**config.mk**
```make
export PLATFORM = ihp-sg13g2
export DESIGN_NAME = seq_detect_param
export DESIGN_NICKNAME = d
export VERILOG_FILES = /design/src/rtl/seq_detect_pkg.sv /design/src/rtl/seq_shift_window.sv /design/src/rtl/seq_detect_param.sv
export SDC_FILE = /design/constraint.sdc
export NUM_CORES = 1
export LEC_CHECK = 0
export BUFFER_PORTS_ARGS = -buffer_cell sg13g2_buf_4
export CELL_PAD_IN_SITES_DETAIL_PLACEMENT = 0
export CELL_PAD_IN_SITES_GLOBAL_PLACEMENT = 1
export CORE_AREA = 20 20 83 86
export CTS_CLUSTER_SIZE = 8
export DETAILED_ROUTE_END_ITERATION = 12
export DIE_AREA = 0 0 103 106
export HOLD_SLACK_MARGIN = 0.02
export PLACE_DENSITY_LB_ADDON = 0.1
export SYNTH_ARGS = -nofsm -noshare
export SYNTH_HDL_FRONTEND = slang
export SYNTH_SLANG_ARGS = --single-unit
export TNS_END_PERCENT = 20
```
**constraint.sdc**
```tcl
create_clock -name clk -period 1.2 [get_ports clk]
set_input_delay 0.18 -clock clk [delete_from_list [all_inputs] [get_ports clk]]
set_output_delay 0.18 -clock clk [all_outputs]
set_load 0.05 [all_outputs]
```
**src/rtl/seq_detect_pkg.sv**
```systemverilog
// seq_detect_pkg: shared constants, the fill-progress state type and a
// saturating-increment helper for the serial pattern detector.
package seq_detect_pkg;

    localparam int unsigned SEQ_PAT_W_DEFAULT = 5;
    localparam int unsigned SEQ_CNT_W_DEFAULT = 8;
    localparam logic [SEQ_PAT_W_DEFAULT-1:0] SEQ_PAT_DEFAULT = 5'b10101;

    // Progress of the sample window: FILLING until PAT_W bits have been
    // taken since reset/restart, ARMED afterwards.
    typedef enum logic {
        FILLING = 1'b0,
        ARMED   = 1'b1
    } fill_state_e;

    // Returns val+1, or max once val has reached max.
    function automatic logic [31:0] sat_inc(input logic [31:0] val,
                                            input logic [31:0] max);
        return (val >= max) ? max : val + 32'd1;
    endfunction

endpackage

```
**src/rtl/seq_shift_window.sv**
```systemverilog
// seq_shift_window: PAT_W-bit serial sample window with a saturating fill
// counter that tracks how many bits have been taken since reset/restart.
//
// Ports:
//   clk     rising-edge clock
//   reset   asynchronous active-high reset (window and fill to zero)
//   en      sample enable; in is shifted in only when en=1
//   clr     synchronous clear of window and fill (wins over en)
//   in      serial data bit
//   window  current window contents, newest bit in bit 0
//   full    high when the next enabled bit completes a full window
//           (fill >= PAT_W-1)
module seq_shift_window
    import seq_detect_pkg::*;
#(
    parameter int unsigned PAT_W = SEQ_PAT_W_DEFAULT
)(
    input  logic             clk,
    input  logic             reset,
    input  logic             en,
    input  logic             clr,
    input  logic             in,
    output logic [PAT_W-1:0] window,
    output logic             full
);

    localparam int unsigned        FILL_W    = $clog2(PAT_W + 1);
    localparam logic [FILL_W-1:0]  FILL_MAX  = FILL_W'(PAT_W);
    localparam logic [FILL_W-1:0]  FILL_LAST = FILL_W'(PAT_W - 1);

    logic [PAT_W-1:0]  r_window;
    logic [FILL_W-1:0] r_fill;
    fill_state_e       w_state;

    always_ff @(posedge clk or posedge reset) begin
        if (reset) begin
            r_window <= '0;
            r_fill   <= '0;
        end else if (clr) begin
            r_window <= '0;
            r_fill   <= '0;
        end else if (en) begin
            r_window <= {r_window[PAT_W-2:0], in};
            if (r_fill != FILL_MAX) begin
                r_fill <= r_fill + 1'b1;
            end
        end
    end

    always_comb begin
        w_state = (r_fill == FILL_MAX) ? ARMED : FILLING;
    end

    assign window = r_window;
    assign full   = (w_state == ARMED) || (r_fill == FILL_LAST);

endmodule

```
**src/rtl/seq_detect_param.sv**
```systemverilog
// seq_detect_param: parametrised serial bit-pattern detector with sample
// enable, one-cycle registered match pulse and a saturating match counter.
//
// Ports:
//   clk        rising-edge clock
//   reset      asynchronous active-high reset
//   en         sample enable; in is consumed only on edges with en=1
//   in         serial data bit (MSB of PATTERN arrives first)
//   clr_cnt    synchronous clear of match_cnt (a coincident match gives 1)
//   out        registered match pulse, one cycle per match
//   match_cnt  saturating match count since reset/clear
//   pat_load   (SEQ_DETECT_PROG_EN only) load pat_val as the pattern and
//              restart the window on the same edge
//   pat_val    (SEQ_DETECT_PROG_EN only) new pattern value
//
// Build option: define SEQ_DETECT_PROG_EN for a runtime-loadable pattern;
// otherwise the pattern is the constant PATTERN.
module seq_detect_param
    import seq_detect_pkg::*;
#(
    parameter int unsigned      PAT_W   = SEQ_PAT_W_DEFAULT,
    parameter logic [PAT_W-1:0] PATTERN = PAT_W'(SEQ_PAT_DEFAULT),
    parameter int unsigned      OVERLAP = 1,
    parameter int unsigned      CNT_W   = SEQ_CNT_W_DEFAULT
)(
    input  logic             clk,
    input  logic             reset,
    input  logic             en,
    input  logic             in,
    input  logic             clr_cnt,
    output logic             out,
    output logic [CNT_W-1:0] match_cnt
`ifdef SEQ_DETECT_PROG_EN
    ,
    input  logic             pat_load,
    input  logic [PAT_W-1:0] pat_val
`endif
);

    localparam logic [31:0] CNT_MAX = 32'((64'd1 << CNT_W) - 64'd1);

    logic [PAT_W-1:0] w_window;
    logic [PAT_W-1:0] w_nxt_window;
    logic [PAT_W-1:0] w_pat;
    logic             w_full;
    logic             w_load;
    logic             w_match;
    logic             w_clr_win;
    logic             r_out;
    logic [CNT_W-1:0] r_cnt;

`ifdef SEQ_DETECT_PROG_EN
    logic [PAT_W-1:0] r_pat;

    always_ff @(posedge clk or posedge reset) begin
        if (reset) begin
            r_pat <= PATTERN;
        end else if (pat_load) begin
            r_pat <= pat_val;
        end
    end

    assign w_pat  = r_pat;
    assign w_load = pat_load;
`else
    assign w_pat  = PATTERN;
    assign w_load = 1'b0;
`endif

    // Non-overlap restart clears the whole window rather than only fill:
    // the next match needs PAT_W fresh bits anyway, so the stale window
    // contents can never be compared and the result is identical.
    assign w_clr_win = w_load || ((OVERLAP == 0) && w_match);

    seq_shift_window #(
        .PAT_W (PAT_W)
    ) u_window (
        .clk    (clk),
        .reset  (reset),
        .en     (en),
        .clr    (w_clr_win),
        .in     (in),
        .window (w_window),
        .full   (w_full)
    );

    // Compare against the window as it will be after this edge's shift.
    assign w_nxt_window = {w_window[PAT_W-2:0], in};
    assign w_match      = en && w_full && (w_nxt_window == w_pat) && !w_load;

    always_ff @(posedge clk or posedge reset) begin
        if (reset) begin
            r_out <= 1'b0;
            r_cnt <= '0;
        end else begin
            r_out <= w_match;
            if (clr_cnt) begin
                r_cnt <= w_match ? CNT_W'(1) : '0;
            end else if (w_match) begin
                r_cnt <= CNT_W'(sat_inc(32'(r_cnt), CNT_MAX));
            end
        end
    end

    assign out       = r_out;
    assign match_cnt = r_cnt;

endmodule

```
Word level (Yosys, flattened, before mapping)
Index checks and enable logic that the tools add are counted.
Cells by class
  mux-type cells: 5
  equal/unequal tests: 4
  reductions and logical operators: 5
  order comparisons: 1
  $add $sub $neg: 2
Operators with widths (count)
  $mux 8: 3
  $add 8x1->8 const B: 1
  $ge 8x8->1 const B: 1
  $eq 3x3->1 const B: 2
  $eq 5x5->1 const B: 1
  $add 3x1->3 const B: 1
  $ne 3x3->1 const B: 1
  $logic_and 1x1->1: 2
  $mux 1: 2
  $reduce_and 2->1: 1
  $reduce_bool 2->1: 1
  $logic_or 1x1->1: 1
Word-level totals
  input port bits: 5
  output and inout bits: 9
  register bits: 16

Longest topological paths before layout
Gate-level depths: netlist of run 1.
  depth in word-level cells: 7
  gate-level depth with buffers: 7
  depth with buffers taken out: 5

Cells and area by module
From an unflattened synthesis of run 1, not the netlist that was laid out.
Second synthesis, totals
  cells, all modules: 90
  area total of the unflattened synthesis: 1500.5 um^2
By module, submodules not included
  seq_detect_param: cells an instance 54, area each 845.5 um^2, times used 1, seq. area each 440.9 um^2
  seq_shift_window: cells an instance 36, area each 655.0 um^2, times used 1, seq. area each 391.9 um^2

Worst setup path after synthesis of run 1
No wires, ideal clock.
  path type: reg-to-reg
  start point: register r_cnt[3], in the netlist match_cnt[3]
  end point: register r_cnt[6], in the netlist match_cnt[6]
  cell stages (with the launch flop): 5
  data required time: 1.075 ns
  period minus slack after synthesis: 1.052 ns
  data arrival time: 0.927 ns
  slack: 0.148 ns
  cell sequence: dfrbpq_1 -> nand3_1 -> nor3_1 -> and4_1 -> nor3_1
Between the ends
  longest elaborated chain between the ends: 4
  elaborated cells on any way between the ends: 5
  those cells by class: 1 x add/sub; 1 x order compare; 3 x mux
Ends and longest elaborated chain
  from (decl): RTL line seq_detect_param.sv:50  | logic [CNT_W-1:0] r_cnt;
  from (signal assigned): RTL line seq_detect_param.sv:98  | r_cnt <= w_match ? CNT_W'(1) : '0;
  from (signal assigned): RTL line seq_detect_param.sv:100  | r_cnt <= CNT_W'(sat_inc(32'(r_cnt), CNT_MAX));
  $add 8x1->8 or $ge 8x8->1 (tied branches): RTL line seq_detect_pkg.sv:19  | return (val >= max) ? max : val + 32'd1;
  $mux 8 (*): RTL line seq_detect_pkg.sv:19
  $mux 8 (*): RTL line seq_detect_param.sv:99  | end else if (w_match) begin
  $mux 8 (*): RTL line seq_detect_param.sv:97  | if (clr_cnt) begin
Mark *: on every way between the ends. The rest lies on a longest branch, timed or not. The select of a mux whose other input is x is not followed.
A chain may end at the register's enable or synchronous reset.

Worst setup path in the final report of run 1
  start point: register u_window.r_fill[1]
  end point: register r_cnt[6], in the netlist match_cnt[6]
Between the ends
  longest elaborated chain between the ends: 6
  elaborated cells on any way between the ends: 7
  those cells by class: 2 x eq/ne; 1 x mux; 4 x reduce/logical
Ends and longest elaborated chain
  from (decl): RTL line seq_shift_window.sv:32  | logic [FILL_W-1:0] r_fill;
  from (signal assigned): RTL line seq_shift_window.sv:45  | r_fill <= r_fill + 1'b1;
  $eq 3x3->1: RTL line seq_shift_window.sv:51  | w_state = (r_fill == FILL_MAX) ? ARMED : FILLING;
  $mux 1: RTL line seq_shift_window.sv:51
  $logic_or 1x1->1 (*): RTL line seq_shift_window.sv:55  | assign full = (w_state == ARMED) || (r_fill == FILL_LAST);
  $logic_and 1x1->1 (*) (2 in a row): RTL line seq_detect_param.sv:89  | assign w_match = en && w_full && (w_nxt_window == w_pat) && !w_load;
  $reduce_bool 2->1 (no line) (*)
Mark *: on every way between the ends. The rest lies on a longest branch, timed or not.

==> flow_metrics.tcl, run 1 <==
set metrics [dict create \
    core_area_sq_um 3770 \
    sequentialPowerShare_pct 73.5 \
    top_level_ports 14 \
    synth_cell_types 23 \
    synthDominantAreaCellType "sg13g2_dfrbpq_1" \
    num-fill-cells 240 \
    synth.yosys.seq_area_share_pct 56.0 \
    detailedRoute.firstIterationViolations 27 \
    power_report.internal_total_uw 954 \
    pd_cells_nw_per_um2 703 \
    clock_tree_from_tritoncts "built" \
    synthToLayoutAreaGrowth_pct 16.6 \
    wirelength_um 2250 \
    drive_gt1_share_pct 25.5 \
    num_antenna_cells 0 \
    switching_share_pct 16.9 \
    vias 580 \
    pwr-share-clk_pct 17.5 \
    r2r_cells 6 \
    cp.required_ns 1.28 \
    worst_hold_startpoint "clr_cnt" \
    yosys_register_bits 16 \
    grt_pass1_vias 642 \
    routed_via_density 5.92 \
    fanout_violations 0 \
    row_count 16 \
    clock_sinks 16 \
    most-common-layout-cells "sg13g2_dfrbpq_1 (16), sg13g2_buf_4 (13), sg13g2_a21oi_1 (9)" \
    htree_num_levels 2 \
    tightestPinTransition_ns 0.191 \
    static-leakage-power_nw 140 \
    buffer_ports.inserted 13 \
    cts-buffers-inserted 5 \
    setup_viol 0 \
    grt.overflow.total 0 \
    endpoint "match_cnt[6]" \
    timing.critical_path.from_type "flop" \
    crit_arrival_ns 1.15 \
    die_height_um 106 \
    hold_viol 0 \
    maximum_number_of_pins_on_one_net_before_global_route_repair 9 \
    clk_pin_slew_ns 0.05 \
    finish.net_count 105 \
    timing.rr.end "match_cnt[6]" \
    crit_fanout 8 \
    rsz0062_at_grt "no" \
    global_route.usage.total_pct 3.36 \
    chip_width_um 103 \
    post_cts_resize_count 0 \
    synthDominantCellAreaShare_pct 56.0 \
    netlist_area_sq_um 1400 \
    synth.yosys.warnings 1 \
    timing.final.crit_share_pct 89.8 \
    antenna_found_initial 0 \
    worst_clock_skew_ns 0.00323 \
    worst_r2r_startpoint "u_window.r_fill[1]" \
    drc_errors 0 \
    synth_area_leaders "sg13g2_dfrbpq_1 (56%), sg13g2_a21oi_1 (5.8%), sg13g2_nor3_1 (5.2%)" \
    drt-wirelength-per-cell_um 23.0 \
    clock_latency_ns 0.19 \
    drtAntennaViolNets 0 \
    post_synth.cell_area_avg_sq_um 18.4 \
    min_path_type "in2reg" \
    floorplan.die_area_sq_um 10900 \
    power_switching_uw 194 \
    crit_path_start "u_window.r_fill[1]" \
    floorplan.initialDensity_pct 37.1 \
    regToRegSetupSlack_ns 0.12 \
    detailedPlacementHpwl_um 1740 \
    drt_pass_1_iters 4 \
    power_mw 1.15 \
    mostFrequentLayoutCell "sg13g2_dfrbpq_1" \
    synthesis.nets 81 \
    path_class "reg2reg" \
    clock_tree.root_cell "sg13g2_buf_2" \
    timing.max_cap.violations 0 \
    cts_hold_repair.buffers 0 \
    status "complete, no violations" \
    final_min_period_ns 1.08 \
    gp_routability_congestion 0.473 \
    vdd.ir_drop.worst_mv 4.59 \
    drv_slew 0 \
    comb_power_share_pct 9.1 \
    clk_path_buf_depth 2 \
    worst_setup_path_end_kind "flop" \
    post_cts_setup_buffer_count 0 \
    slew-limit-headroom_pct 92.4 \
    tap-cell-count 0 \
    grt_pass1_wl_um 3740 \
    fmax_mhz 928 \
    synth_cells 76 \
    tns_ns 0 \
]
## worst min path at each step
stage                                    end  cells past startpoint
after floorplan           u_window.r_fill[2]                      1
after global routing            match_cnt[7]                      2
after global placement    u_window.r_fill[2]                      1
after CTS                       match_cnt[7]                      2
after detailed placement  u_window.r_fill[2]                      1
final                           match_cnt[7]                      2
## metal layers
metal / wire length, um / GRT usage, % / up-vias
Metal5: 0 / 0 / -
Metal4: 12 / 0 / 0
Metal3: 1040 / 5.73 / 4
Metal2: 1200 / 8.05 / 255
Metal1: - / - / 321
## state kept, by name, indices dropped and copies added (netlist names)
name	flops
u_window.window	4
out	1
match_cnt	8
u_window.r_fill	3
## cells by family (layout without fill, tap and decap cells)
kind of cell    after synthesis  count (layout)  share of synthesized area [%]
compound gates               13              13                           8.68
flops                        16              16                           56.0
xor+xnor                      1               1                           1.04
buf+inv                      10              32                           6.99
mux                           4               4                           5.57
simple gates                 32              32                           21.8
## worst max-delay path, stage by stage, from the launching register on
cell and delay, ns:
sg13g2_dfrbpq_1 0.20, sg13g2_nand2b_1 0.11, sg13g2_or4_2 0.30, sg13g2_inv_4 0.06, sg13g2_buf_1 0.09, sg13g2_and4_1 0.16
sg13g2_nor3_1 0.04
## stage by stage
| stage | area, sq um | hold slack, ns | instances | setup WS [ns] | util (%) |
|---|---|---|---|---|---|
| after global placement | 1590 | 0.290 | 93 | 0.105 | 42.1 |
| after global routing | 1630 | 0.110 | 98 | 0.0232 | 43.3 |
| final | 1630 | 0.129 | 98 | 0.123 | 43.3 |
| after detailed placement | 1590 | 0.292 | 93 | 0.0951 | 42.1 |
| after CTS | 1630 | 0.124 | 98 | 0.120 | 43.3 |
| after floorplan | 1400 | 0.271 | 76 | 0.148 | - |
## Yosys cell counts (all sizes together)
cell type  instances
nor3               8
nand4              1
nor2b              2
nor4               2
or4                1
a21oi              9
nand3              4
nand2b             4
xnor2              1
dfrbpq            16
nand2              3
and4               2
o21ai              3
and2               1
nor2               4
inv                7
mux2               4
buf                3
a21o               1
## power groups by stage
stage | sequential, mW | clock, mW | combinational, mW
finish | 0.843 | 0.201 | 0.104
global route | 0.849 | 0.233 | 0.117
CTS | 0.843 | 0.209 | 0.106
detailed placement | 0.854 | 0 | 0.107
global placement | 0.854 | 0 | 0.107
floorplan | 0.848 | 0 | 0.0839
## final cells by class
class                   count  area, sq um  area share (%)
clock buffers               5         45.4            2.78
inverters                   7         43.5            2.67
multi-input cells          50          519            31.8
flip-flops and latches     16          784            48.0
repair buffers             20          241            14.8
Note: power is estimated with default switching activity, not from simulation.
==> inputs of run 2 (changes only) <==
==> constraint.sdc (replaced) <==
create_clock -name clk -period 1.1 [get_ports clk]
set_input_delay 0.165 -clock clk [delete_from_list [all_inputs] [get_ports clk]]
set_output_delay 0.165 -clock clk [all_outputs]
set_load 0.05 [all_outputs]
==> run 2 against run 1 <==
Fmax increased by 5.5%. Die area unchanged. Global-route usage decreased by 0.058 points. Clock power increased by 6%. Non-clock buffer count increased by 3. Critical path depth decreased by 1. Wire length increased by 4.2%. Register-to-register slack got worse by 0.04 ns. Sequential cell count unchanged. Combinational power increased by 23%. Final cell count increased by 3.1%. Critical path type unchanged. Critical endpoint is now match_cnt[3]. Largest power group unchanged.
==> flow_metrics.tcl, run 2 (synthesis gave the netlist of run 1 again) <==
set metrics [dict create \
    clock_latency_ns 0.18 \
    post_cts_setup_buffer_count 0 \
    min_path_type "in2reg" \
    top_level_ports 14 \
    multi_input_gate_area_sq_um 519 \
    drt-wirelength-per-cell_um 23.2 \
    buffer_ports.inserted 13 \
    drive_gt1_share_pct 24.8 \
    wirelength_um 2350 \
    crit_arrival_ns 1.08 \
    slew-limit-headroom_pct 90.7 \
    crit_fanout 4 \
    worst_clock_skew_ns 0.00263 \
    drt_pass_1_iters 3 \
    chip_width_um 103 \
    critical-path-top-delay-family "simple AND/OR/NAND/NOR gates" \
    clock_sinks 16 \
    die_height_um 106 \
    final_min_period_ns 1.02 \
    gp_routability_congestion 0.474 \
    finish.net_count 108 \
    timing.final.crit_share_pct 92.9 \
    drc_errors 0 \
    num-fill-cells 240 \
    drtAntennaViolNets 0 \
    routed_via_density 6.05 \
    grt_pass1_vias 656 \
    most-common-layout-cells "sg13g2_dfrbpq_1 (15), sg13g2_buf_4 (13), sg13g2_buf_1 (10)" \
    grt.overflow.total 0 \
    fanout_violations 0 \
    setup_viol 0 \
    maximum_number_of_pins_on_one_net_before_global_route_repair 9 \
    cts_hold_repair.buffers 0 \
    num_antenna_cells 0 \
    tns_ns 0 \
    finalHoldWorstSlack_ns 0.117 \
    row_count 16 \
    tap-cell-count 0 \
    antenna_found_initial 0 \
    cp.required_ns 1.16 \
    detailedRoute.firstIterationViolations 66 \
    path_class "reg2reg" \
    number_of_flip_flops_in_the_largest_register 8 \
    floorplan.initialDensity_pct 37.1 \
    htree_num_levels 2 \
    detailedPlacementHpwl_um 1750 \
    drv_slew 0 \
    worstPathBufferInverterCount 1 \
    clock_tree.root_cell "sg13g2_buf_2" \
    vdd.ir_drop.worst_mv 3.81 \
    clock_tree_from_tritoncts "built" \
    timing.max_cap.violations 0 \
    clk_path_buf_depth 2 \
    power_mw 1.26 \
    synthToLayoutAreaGrowth_pct 18.1 \
    seqCellArea_sq_um 786 \
    status "complete, no violations" \
    mostFrequentLayoutCell "sg13g2_dfrbpq_1" \
    critical_path.cell_chain "nand2b_1 > or4_2 > buf_1 > nor4_1 > nor3_1" \
    rsz0062_at_grt "no" \
    vias 611 \
    grt_pass1_wl_um 3820 \
    non_filler_instance_count_after_layout 101 \
    worst_setup_path_end_kind "flop" \
    fmax_mhz 979 \
    timing.critical_path.from_type "flop" \
    global_route.usage.total_pct 3.30 \
    timing.critical_path.slowest_stage_cell "sg13g2_or4_2" \
    placed_insts 96 \
    static-leakage-power_nw 139 \
    floorplan.die_area_sq_um 10900 \
    core_area_sq_um 3770 \
    clk_pin_slew_ns 0.05 \
    timing.critical_path.slowest_cell_delay_ns 0.27 \
    hold_viol 0 \
    cts-buffers-inserted 5 \
    pd_cells_nw_per_um2 764 \
    tightestPinTransition_ns 0.234 \
]
==> run 2: metrics by stage <==
stage / util (%) / worst slack [ns] / area [sq um]
global placement: 42.6 / 0.0417 / 1610
CTS: 43.8 / 0.0679 / 1650
detailed placement: 42.6 / 0.0692 / 1610
global route: 43.8 / 0.0136 / 1650
finish: 43.8 / 0.0784 / 1650
floorplan: - / 0.0478 / 1400
==> run 2: path summary, 6_finish.rpt <==
| kind | cells past startpoint | start | slack [ns] | to |
|---|---|---|---|---|
| worst min-delay path | 2 | clr_cnt | 0.12 | match_cnt[6] |
| worst max-delay path | 5 | u_window.r_fill[1] | 0.08 | match_cnt[3] |
| worst max register to register | 5 | u_window.r_fill[1] | 0.08 | match_cnt[3] |
| max in group asynchronous | 3 | reset | 0.63 | u_window.window[3] |
| worst min register to register | 1 | u_window.r_fill[2] | 0.30 | u_window.r_fill[2] |
| min in group asynchronous | 3 | reset | 0.44 | match_cnt[7] |
==> run 2: report_power, final <==
group	internal [mW]	switching, mW
clock	0.0898	0.125
combinational	0.0712	0.0572
sequential	0.888	0.0333
==> run 2: repair_timing <==
item                                   CTS  global route
gates resized for setup                  0             1
setup endpoints to repair                0             1
endpoints found under the hold margin    0             0
==> run 2: area by class of cell <==
cell class / instances / share of cell area [%]
Sequential cell: 16 / 47.5
Inverter: 7 / 2.63
Multi-Input combinational cell: 50 / 31.4
Timing Repair Buffer: 23 / 15.8
Clock buffer: 5 / 2.74
==> run 2: worst reg2reg max path: stages (launching register included) <==
cell and delay (ns):
sg13g2_dfrbpq_1 0.19, sg13g2_nand2b_1 0.09, sg13g2_or4_2 0.27, sg13g2_buf_1 0.11, sg13g2_nor4_1 0.18, sg13g2_nor3_1 0.06
==> run 2: per-layer routing <==
layer / track usage [%] / wire [um] / vias to the layer above
Metal1: - / - / 327
Metal4: 0 / 21 / 0
Metal5: 0 / 0 / -
Metal3: 5.00 / 1000 / 6
Metal2: 8.78 / 1330 / 278
==> inputs of run 3 (changes only) <==
--- a/config.mk
+++ b/config.mk
@@ -8,10 +8,10 @@
 export BUFFER_PORTS_ARGS = -buffer_cell sg13g2_buf_4
 export CELL_PAD_IN_SITES_DETAIL_PLACEMENT = 0
 export CELL_PAD_IN_SITES_GLOBAL_PLACEMENT = 1
-export CORE_AREA = 20 20 83 86
+export CORE_AREA = 18 18 81 84
 export CTS_CLUSTER_SIZE = 8
 export DETAILED_ROUTE_END_ITERATION = 12
-export DIE_AREA = 0 0 103 106
+export DIE_AREA = 0 0 99 102
 export HOLD_SLACK_MARGIN = 0.02
 export PLACE_DENSITY_LB_ADDON = 0.1
 export SYNTH_ARGS = -nofsm -noshare
==> run 3 against run 2 <==
Clock-buffer cell count stayed put. Sequential power decreased by 0.4%. Via count fell by 4.3%. Die area is 7.5% lower. Wire length decreased by 3.0%. Non-clock buffer count down 2. Critical path depth unchanged. Register-to-register slack about the same. First-iteration DRC count shrank 44%. Sequential cell count unchanged. Worst setup slack gained 0.012 ns. Critical endpoint is now match_cnt[4]. Largest cell class unchanged.
==> flow_metrics.tcl, run 3 (synthesis gave the netlist of run 1 again) <==
set metrics [dict create \
    routed_via_density 5.91 \
    core_area_sq_um 4010 \
    drv_slew 0 \
    floorplan.initialDensity_pct 34.9 \
    tns_ns 0 \
    antenna_found_initial 0 \
    num_antenna_cells 0 \
    most-common-layout-cells "sg13g2_dfrbpq_1 (16), sg13g2_buf_4 (13), sg13g2_a21oi_1 (9)" \
    hold_viol 0 \
    design_area_sq_um 1650 \
    grt.overflow.total 0 \
    placed_insts 94 \
    global_route.usage.total_pct 3.65 \
    drt-wirelength-per-cell_um 23.0 \
    clock_sinks 16 \
    detailedPlacementHpwl_um 1690 \
    cp.required_ns 1.17 \
    tap-cell-count 0 \
    finish.net_count 106 \
    vdd.ir_drop.worst_mv 5.47 \
    slew-limit-headroom_pct 90.8 \
    non_filler_instance_count_after_layout 99 \
    mostFrequentLayoutCell "sg13g2_dfrbpq_1" \
    timing.critical_path.slowest_stage_cell "sg13g2_or4_2" \
    grt_pass1_wl_um 3820 \
    synthToLayoutAreaGrowth_pct 18.1 \
    maximum_number_of_pins_on_one_net_before_global_route_repair 9 \
    min_path_type "in2reg" \
    clock_latency_ns 0.18 \
    detailedRoute.firstIterationViolations 37 \
    status "complete, no violations" \
    drtAntennaViolNets 0 \
    crit_fanout 5 \
    die_height_um 102 \
    worst_setup_path_end_kind "flop" \
    cts_hold_repair.buffers 0 \
    timing.critical_path.slowest_cell_delay_ns 0.29 \
    timing.critical_path.from_type "flop" \
    cts-buffers-inserted 5 \
    post_cts_setup_buffer_count 0 \
    final_min_period_ns 1.01 \
    drc_errors 0 \
    setup_viol 0 \
    row_count 17 \
    worst_clock_skew_ns 0.00138 \
    fanout_violations 0 \
    pd_cells_nw_per_um2 759 \
    clock_tree_from_tritoncts "built" \
    drive_gt1_share_pct 25.3 \
    crit_arrival_ns 1.08 \
    rsz0062_at_grt "no" \
    buffer_ports.inserted 13 \
    htree_num_levels 2 \
    clk_path_buf_depth 2 \
    fmax_mhz 990 \
    chip_width_um 99 \
    top_level_ports 14 \
    gp_routability_congestion 0.454 \
    drt_pass_1_iters 4 \
    dpl-instance-area_sq_um 1610 \
    floorplan.die_area_sq_um 10100 \
    grt_pass1_vias 622 \
    timing.max_cap.violations 0 \
    vias 585 \
    post_cts_resize_count 0 \
    number_of_flip_flops_in_the_largest_register 8 \
    timing.final.crit_share_pct 91.8 \
    clk_pin_slew_ns 0.05 \
    clock_tree.root_cell "sg13g2_buf_2" \
    tightestPinTransition_ns 0.231 \
    critical_path.cell_chain "nand2b_1 > or4_2 > inv_4 > nand4_1 > mux2_1" \
    path_class "reg2reg" \
    wirelength_um 2280 \
    static-leakage-power_nw 153 \
]
## run 3: cell count changes in the layout (fill, tap and decap cells not counted)
cell / delta
sg13g2_dfrbpq_1: +1
sg13g2_buf_8: +1
sg13g2_buf_1: -3
sg13g2_dfrbpq_2: -1
## run 3: stage by stage
| step | utilization, % | hold slack, ns | power [mW] | setup slack [ns] |
|---|---|---|---|---|
| after detailed placement | 40.1 | 0.294 | 1.06 | 0.0655 |
| after global placement | 40.1 | 0.289 | 1.06 | 0.0653 |
| after CTS | 41.3 | 0.121 | 1.27 | 0.0629 |
| after floorplan | - | 0.259 | 1.02 | 0.0478 |
| final | 41.3 | 0.130 | 1.26 | 0.0900 |
| after global routing | 41.3 | 0.111 | 1.31 | 0.00226 |
## run 3: worst paths after layout
path / startpoint / end / slack, ns / depth (start not counted)
setup / recovery: u_window.window[0] / match_cnt[4] / 0.09 / 5
hold / removal: clr_cnt / match_cnt[7] / 0.13 / 2
setup reg to reg: u_window.window[0] / match_cnt[4] / 0.09 / 5
hold reg to reg: u_window.r_fill[2] / u_window.r_fill[2] / 0.30 / 1
max in group asynchronous: reset / match_cnt[0] / 0.64 / 3
min in group asynchronous: reset / out / 0.43 / 3
## run 3: report_power, final
group          switching (mW)  internal [mW]  total, mW
Sequential             0.0323          0.885      0.917
Combinational          0.0571         0.0717      0.129
Clock                   0.120         0.0896      0.210
## run 3: cell type report
class,instances,area [sq um]
inverters,7,43.5
flip-flops and latches,16,784
clock buffers,5,45.4
fillers,262,2360
multi-input cells,50,519
repair buffers,21,263
## run 3: layer usage
layer	global-route usage, %	part of all wire (%)	up-vias	routed length, um
Metal1	-	-	321	-
Metal2	9.87	58	253	1310
Metal3	5.20	40	11	919
Metal4	0	1.9	0	44
Metal5	0	0	-	0
## run 3: worst max-delay path: cells and delay by family, from the launching register on
family / cells / cell delay, ns
simple gates: 3 / 0.50
flops: 1 / 0.19
mux: 1 / 0.15
buf+inv: 1 / 0.05
